`src/rtl/axis_2to1_arbiter.sv`:
```
// Round-robin burst arbiter for a 2-to-1 AXI-Stream mux: drives CONF and gates the mux output.
// Optional statistics counters are enabled with `define AXIS_ARB_STATS_EN.
module axis_2to1_arbiter #(
  parameter int BURST_LEN = 16
) (
  input  logic        ACLK,
  input  logic        ARESET,
  input  logic        sA_tvalid,
  input  logic        sB_tvalid,
  output logic        CONF,
  input  logic        mux_tvalid,
  output logic        mux_tready,
  input  logic [31:0] mux_tdata,
  output logic        m_tvalid,
  input  logic        m_tready,
  output logic [31:0] m_tdata,
  output logic        grant_active
`ifdef AXIS_ARB_STATS_EN
  ,
  input  logic        stat_clr,
  output logic [31:0] stat_a_beats,
  output logic [31:0] stat_b_beats,
  output logic [15:0] stat_switches
`endif
);

  typedef enum logic [1:0] {IDLE, GNT_A, GNT_B} state_t;

  localparam logic [7:0] LAST_CNT = 8'(BURST_LEN - 1);

  state_t     state, state_nxt;
  logic [7:0] cnt, cnt_nxt;
  logic       last_grant, last_nxt;  // 1 = B was served last
  logic       conf_nxt;
  logic       beat;
  logic       own_vld, oth_vld;

  assign grant_active = (state != IDLE);
  assign m_tvalid     = mux_tvalid & grant_active;
  assign mux_tready   = m_tready & grant_active;
  assign m_tdata      = mux_tdata;
  assign beat         = mux_tvalid & m_tready & grant_active;

  always_comb begin
    state_nxt = state;
    cnt_nxt   = cnt;
    last_nxt  = last_grant;
    own_vld   = 1'b0;
    oth_vld   = 1'b0;
    case (state)
      IDLE: begin
        if (sA_tvalid && sB_tvalid)
          state_nxt = last_grant ? GNT_A : GNT_B;
        else if (sA_tvalid)
          state_nxt = GNT_A;
        else if (sB_tvalid)
          state_nxt = GNT_B;
      end
      GNT_A, GNT_B: begin
        own_vld = (state == GNT_A) ? sA_tvalid : sB_tvalid;
        oth_vld = (state == GNT_A) ? sB_tvalid : sA_tvalid;
        // A source with tvalid low is idle, so its tenure ends immediately.
        if ((beat && (cnt == LAST_CNT)) || !own_vld) begin
          cnt_nxt = 8'd0;
          if (oth_vld) begin
            state_nxt = (state == GNT_A) ? GNT_B : GNT_A;
            last_nxt  = (state == GNT_B);
          end else if (!own_vld) begin
            state_nxt = IDLE;
            last_nxt  = (state == GNT_B);
          end
        end else if (beat) begin
          cnt_nxt = cnt + 8'd1;
        end
      end
      default: state_nxt = IDLE;
    endcase
  end

  // CONF tracks the next grant so it switches on the same edge as the state.
  always_comb begin
    case (state_nxt)
      GNT_A:   conf_nxt = 1'b0;
      GNT_B:   conf_nxt = 1'b1;
      default: conf_nxt = CONF;
    endcase
  end

  always_ff @(posedge ACLK or posedge ARESET) begin
    if (ARESET) begin
      state      <= IDLE;
      cnt        <= 8'd0;
      last_grant <= 1'b1;
      CONF       <= 1'b0;
    end else begin
      state      <= state_nxt;
      cnt        <= cnt_nxt;
      last_grant <= last_nxt;
      CONF       <= conf_nxt;
    end
  end

`ifdef AXIS_ARB_STATS_EN
  function automatic logic [31:0] sat_inc32(input logic [31:0] v);
    return (v == '1) ? v : v + 32'd1;
  endfunction

  function automatic logic [15:0] sat_inc16(input logic [15:0] v);
    return (v == '1) ? v : v + 16'd1;
  endfunction

  logic switch_evt;
  assign switch_evt = ((state == GNT_A) && (state_nxt == GNT_B)) ||
                      ((state == GNT_B) && (state_nxt == GNT_A));

  always_ff @(posedge ACLK or posedge ARESET) begin
    if (ARESET) begin
      stat_a_beats  <= 32'd0;
      stat_b_beats  <= 32'd0;
      stat_switches <= 16'd0;
    end else if (stat_clr) begin
      stat_a_beats  <= 32'd0;
      stat_b_beats  <= 32'd0;
      stat_switches <= 16'd0;
    end else begin
      if (beat && (state == GNT_A)) stat_a_beats <= sat_inc32(stat_a_beats);
      if (beat && (state == GNT_B)) stat_b_beats <= sat_inc32(stat_b_beats);
      if (switch_evt)               stat_switches <= sat_inc16(stat_switches);
    end
  end
`endif

endmodule

```
`config.mk`:
```
export PLATFORM = asap7
export DESIGN_NAME = axis_2to1_arbiter
export DESIGN_NICKNAME = d
export VERILOG_FILES = /design/src/rtl/axis_2to1_arbiter.sv
export SDC_FILE = /design/constraint.sdc
export NUM_CORES = 1
export LEC_CHECK = 0
export BUFFER_PORTS_ARGS = -buffer_cell BUFx2_ASAP7_75t_R
export CORE_ASPECT_RATIO = 0.5
export CORE_MARGIN = 2
export CORE_UTILIZATION = 43
export CORNER = BC
export DETAILED_ROUTE_END_ITERATION = 16
export GPL_ROUTABILITY_DRIVEN = 0
export HOLD_SLACK_MARGIN = 8.0
export PLACE_DENSITY = 0.91
export SLEW_MARGIN = 25
export SYNTH_ARGS = -nofsm -noshare
export SYNTH_HDL_FRONTEND = slang
export SYNTH_SLANG_ARGS = --single-unit
```
`constraint.sdc`:
```
# times in ps, capacitances in fF
create_clock -name ACLK -period 220 [get_ports ACLK]
set_clock_uncertainty 5 [all_clocks]
set_input_delay 33 -clock ACLK [delete_from_list [all_inputs] [get_ports ACLK]]
set_output_delay 33 -clock ACLK [all_outputs]
set_load 1 [all_outputs]
```
==> key figures, run 1 <==
Synth
  • Distinct cells, synth: 28
  • Synthesis Warnings: 1
  • Ys async rst share: 1.00
  • Largest cells by area after synthesis: DFFASRHQNx1 32%, BUFx2 17%, OA211x2 5.8%
  • Post-synthesis sequential area ratio: 0.324
  • Post-synthesis cell count: 119
  • Most frequent cell after synthesis: BUFx2
  • Synthesized area: 14.0 µm²
  • FF+latch count, synth: 12
  • Synth cell count leaders: 32 x BUFx2, 12 x DFFASRHQNx1, 12 x INVx1
  • Mean area per synthesized cell: 0.118 µm²
  • Yosys top cell area share: 0.324
  • Leading area contributor after synthesis: DFFASRHQNx1
  • Commonest register cell after synthesis: DFFASRHQNx1

Clocking
  • Clock slew at reported path FFs: 18 ps
  • Worst-case clock buffer depth: 2
  • # hold bufs at CTS: 0
  • Clk sinks: 12
  • H-tree depth: 1
  • CTS buffer count: 3
  • CTS tree: built
  • Post-CTS setup buffer count: 0
  • Worst-Skew Late Latency: 31 ps
  • Root Driver: BUFx2
  • Post-CTS resize count: 0

Worst setup path
  • CP Data Arrival Time: 215 ps
  • Req. time, crit path: between 200 and 250 ps
  • Kind of critical path: flop to flop
  • Worst-path maximum fanout: 8
  • CP Capture Type: flop
  • Crit start category: flop

Routing
  • WL per Instance: around 1.6 µm
  • Via count: 879
  • Post-DRT Antenna Nets: 0
  • Drt via density: ~6.4
  • DRC viols: 0
  • 1st-iter DRT viols: 26
  • Routed WL: 219 µm
  • Pre-Repair DR Iteration Count: 3

Timing
  • Worst-Margin Slew: 75.1 ps
  • Fin crit period: 203 ps
  • Slew Viols, Final: 0
  • Hold_ws: 11.0 ps
  • Setup TNS Final: 0 ps
  • Max_slew headroom: 0.765
  • RSZ-0062 raised after global routing: false
  • Final hold violation count: 0
  • Setup-failing EPs final: 0
  • Crit share post-route: 0.923
  • Fmax: 4.93 GHz

Layout
  • Ratio of cells with drive above 1 in the final layout: 0.358
  • Syn-to-layout area delta: -1.98%
  • Sequential cell area: around 4.5 µm²
  • Final #Nets: roughly 150
  • Multi-input gate area: 6.01 µm²
  • # fillers: 151
  • Inserted Diodes: 0

Power and ir drop
  • Worst IR Drop VDD: 3.72 mV
  • Pwr Total: 373 µW
  • Pwr per Cell Area: ~27000 nW/µm²
  • Leak: 6.64 nW

Floorplan
  • Die area: just under 100 µm²
  • Die X: about 12 µm
  • # IOs: 74
  • Initial core utilization: 0.465
  • Die Ht: 8.04 µm
  • Area of the core: 30.2 µm²
  • Row count: 14

Placed design
  • Port buffer count: 9
  • DP HPWL: 172 µm

GRT
  • Overall routing resource usage: 0.0280
  • Largest net degree at the start of global routing: 13
  • First-pass GRT wire length: 363 µm
  • Vias in the first global route: 850
  • Total global routing overflow: 0

Status
  • Outcome: finished, final reports clean

Worst hold path
  • Hold WC Path Type: input port to async pin

Flow run
  • Max-cap violations: 0
-- stage by stage --
stage | cells | utilization | setup slack (ps) | area (µm²)
4_1_cts | 137 | 0.456 | 19.3 | 13.8
3_3_place_gp | 133 | 0.443 | 25.1 | 13.4
2_1_floorplan | 130 | - | 34.2 | 14.5
6_report | 137 | 0.456 | 17.0 | 13.8
5_1_grt | 137 | 0.456 | 14.0 | 13.8
3_5_place_dp | 133 | 0.443 | 21.9 | 13.4
-- placed cells by master, fill, tap and decap left out, drive strengths merged, types with 3 or more instances in the layout --
cell	instances
AND3	6
AO21	7
NOR2	3
OAI21	7
AND2	7
INV	14
DFFASRHQN	12
BUF	15
OA211	7
OR3	3
NAND2	5
TIEHI	12
-- path summary, 6_finish.rpt --
| check | cells after the start | start | slack, ps | to |
|---|---|---|---|---|
| min in group ACLK | 4 | sB_tvalid | 28 | CONF |
| hold / removal | 2 | ARESET | 11 | CONF |
| setup / recovery | 5 | state[1] | 17 | cnt[4] |
| setup reg to reg | 5 | state[1] | 17 | cnt[4] |
| hold reg to reg | 1 | CONF | 33 | CONF |
| max in group asynchronous | 2 | ARESET | 164 | last_grant |
-- critical path: stages (launching register included) --
cell,delay (ps)
DFFASRHQNx1,66
INVx2,16
OA211x2,37
OAI21x1,25
OR2x2,20
AND3x1,18
-- cells by family after synthesis --
group / count (synthesis) / synth area share
simple gates: 28 / 0.195
buf+inv: 50 / 0.245
xor+xnor: 2 / 0.0228
compound gates: 26 / 0.210
other cells: 1 / 0.00312
flops: 12 / 0.324
-- per-layer routing --
layer,GRT usage,routed length [µm],part of all wire
M6,0.00124,0,0
M5,0.0239,20,0.091
M7,0,0,0
M2,0.0524,73,0.33
M4,0.00726,15,0.068
M3,0.0538,109,0.50
-- area by class of cell --
cell class                      instances  area share
Clock buffer                            4      0.0286
Tie cell                               12      0.0381
Sequential cell                        12       0.331
Tap cell                               28      0.0593
Timing Repair Buffer                   11      0.0604
Inverter                               14      0.0466
Multi-Input combinational cell         56       0.436
-- flip-flops by register name (all words and copies together), names as in the netlist --
signal and cells:
CONF 1, cnt 8, state 2, last_grant 1
-- power by group --
group | leakage, nW | total, mW | switching, mW | internal [mW]
logic | 5.09 | 0.174 | 0.0872 | 0.0868
registers | 1.28 | 0.132 | 0.0393 | 0.0929
clock network | 0.283 | 0.0666 | 0.0280 | 0.0386
total | 6.64 | 0.373 | 0.154 | 0.218
Note: power is estimated with default switching activity, not from simulation.
==> inputs of run 2 (changes only) <==
--- a/config.mk
+++ b/config.mk
@@ -13,7 +13,7 @@
 export DETAILED_ROUTE_END_ITERATION = 16
 export GPL_ROUTABILITY_DRIVEN = 0
 export HOLD_SLACK_MARGIN = 8.0
-export PLACE_DENSITY = 0.91
+export PLACE_DENSITY = 0.78
 export SLEW_MARGIN = 25
 export SYNTH_ARGS = -nofsm -noshare
 export SYNTH_HDL_FRONTEND = slang
==> run 2 against run 1 <==
First-iteration DRC count shrank 19%. Global-route usage shrank 0.13 points. Largest cell class unchanged. Non-clock buffer count is the same. Critical path type unchanged. Flip-flop and latch count is the same.
==> key figures, run 2 (synthesis gave the netlist of run 1 again) <==
GRT
  • Overall routing resource usage: 0.0268
  • Vias in the first global route: 830
  • Grt M3 use: 0.0510
  • First-pass GRT wire length: approximately 350 µm
  • GRT busiest layer: M2
  • Grt M4 use: 0.00927
  • M2 Usage GRT: 0.0514
  • Largest net degree at the start of global routing: 13
  • Total global routing overflow: 0

Routing
  • Routed WL: 202 µm
  • DRC viols: 0
  • M4 WL: around 15 µm
  • Via count: 868
  • Drt via density: about 6.4
  • WL per Instance: 1.49 µm
  • Post-DRT Antenna Nets: 0
  • WL M2: 75 µm
  • 1st-iter DRT viols: 21
  • Routed wl M3: 93 µm
  • Pre-Repair DR Iteration Count: 2

Placed design
  • DP HPWL: roughly 160 µm
  • Port buffer count: 9
  • Dpl cells: 133

Power and ir drop
  • Leak: 6.49 nW
  • Worst IR Drop VDD: 4.27 mV
  • P_int: 198 µW
  • Combinational power share: 0.497
  • Psw: between 150 and 200 µW
  • Switch share: 0.433
  • Pwr per Cell Area: 25700 nW/µm²
  • Flop pwr share: 0.378
  • Pwr Total: between 300 and 400 µW
  • Part of the power in the clock network: 0.126

Worst setup path
  • Crit start category: flop
  • Worst Reg-to-Reg Cells: 5
  • Worst path max stage delay: 65 ps
  • CP Data Arrival Time: 224 ps
  • CP Capture Type: flop
  • Kind of critical path: flop to flop
  • Crit-path slowest cell: DFFASRHQNx1
  • Worst path cell trace: NAND2x2 > AND5x2 > AOI21x1 > AO21x2 > OA211x2
  • Worst-path maximum fanout: 8
  • Req. time, crit path: 242 ps

Layout
  • Most frequent cells in the layout: 12 x DFFASRHQNx1, 12 x TIEHIx1, 12 x INVx1, 12 x BUFx2
  • Top reg by flops: cnt
  • Max reg flops: 8
  • Final #Nets: 148
  • Syn-to-layout area delta: -3.22%
  • Inserted Diodes: 0
  • Layout Cells excl Fill: 136
  • Core Util, Final: 0.450
  • Ratio of cells with drive above 1 in the final layout: 0.352
  • Largest regs: cnt x8, state x2

Timing
  • Max_slew headroom: 0.764
  • Worst-Margin Slew: 75.5 ps
  • Crit share post-route: 0.917
  • Final hold violation count: 0
  • Slew Viols, Final: 0
  • Fmax: 4.96 GHz
  • RSZ-0062 raised after global routing: false
  • Setup-failing EPs final: 0
  • Setup TNS Final: 0 ps
  • Hold_ws: 12.4 ps
  • Fin crit period: 202 ps

Status
  • Outcome: finished, final reports clean

Floorplan
  • Row count: 14
  • Initial core utilization: 0.465
  • Die area: roughly 100 µm²
  • # IOs: 74
  • Die X: approximately 12 µm
  • Area of the core: 30.2 µm²
  • Die Ht: between 8 and 9 µm

Clocking
  • Clock slew at reported path FFs: around 16 ps
  • CTS buffer count: 3
  • Worst-case clock buffer depth: 2
  • H-tree depth: 1
  • Root Driver: BUFx2
  • # hold bufs at CTS: 0
  • Post-CTS resize count: 0
  • Post-CTS setup buffer count: 0
  • CTS tree: built
  • Clk sinks: 12
  • Worst-Skew Late Latency: between 20 and 30 ps

Worst hold path
  • Hold WC Path Type: input port to async pin

Flow run
  • Max-cap violations: 0
run 2: cell count changes in the layout (fill, tap and decap cells not counted):
| cell | before | now |
|---|---|---|
| BUFx8 | 1 | 0 |
run 2: path summary, 6_finish.rpt:
check / start / end / slack, ps
min in group ACLK: sB_tvalid / CONF / 29
worst max-delay path: state[1] / cnt[6] / 18
worst max register to register: state[1] / cnt[6] / 18
worst min register to register: CONF / CONF / 34
max in group asynchronous: ARESET / last_grant / 162
worst min-delay path: ARESET / state[1] / 12
run 2: per-stage QoR:
step | cell area (µm²) | setup WS [ps]
after CTS | 13.6 | 19.7
after global placement | 13.4 | 21.6
after detailed placement | 13.4 | 20.5
after floorplan | 14.5 | 34.2
final | 13.6 | 18.2
after global routing | 13.6 | 13.9
run 2: worst max-delay path: cells and delay by family, from the launching register on:
family,cells,cell delay [ps]
flip-flops,1,65
AO/OA/AOI/OAI,3,74
AND/OR/NAND/NOR,2,52
run 2: metal layers:
layer  part of all wire  up-vias
M3                 0.46       58
M4                0.074       62
M1                    -      327
M5                0.089        0
M2                 0.37      421
M6                    0        0
M7                    0        -
run 2: power by group through the flow:
stage          registers (mW)  logic [mW]  clock network (mW)
2_1_floorplan           0.115       0.196                   0
3_3_place_gp            0.133       0.173                   0
3_5_place_dp            0.134       0.173                   0
4_1_cts                 0.132       0.174              0.0449
5_1_grt                 0.134       0.183              0.0471
6_report                0.132       0.174              0.0440
run 2: area by class of cell:
| cell class | instances | area [µm²] |
|---|---|---|
| clock buffers | 3 | 0.219 |
| fillers | 164 | 16.6 |
| flip-flops and latches | 12 | 4.55 |
| repair buffers | 11 | 0.831 |
| inverters | 14 | 0.642 |
| multi-input cells | 56 | 6.01 |
| tie cells | 12 | 0.525 |
| well taps | 28 | 0.816 |
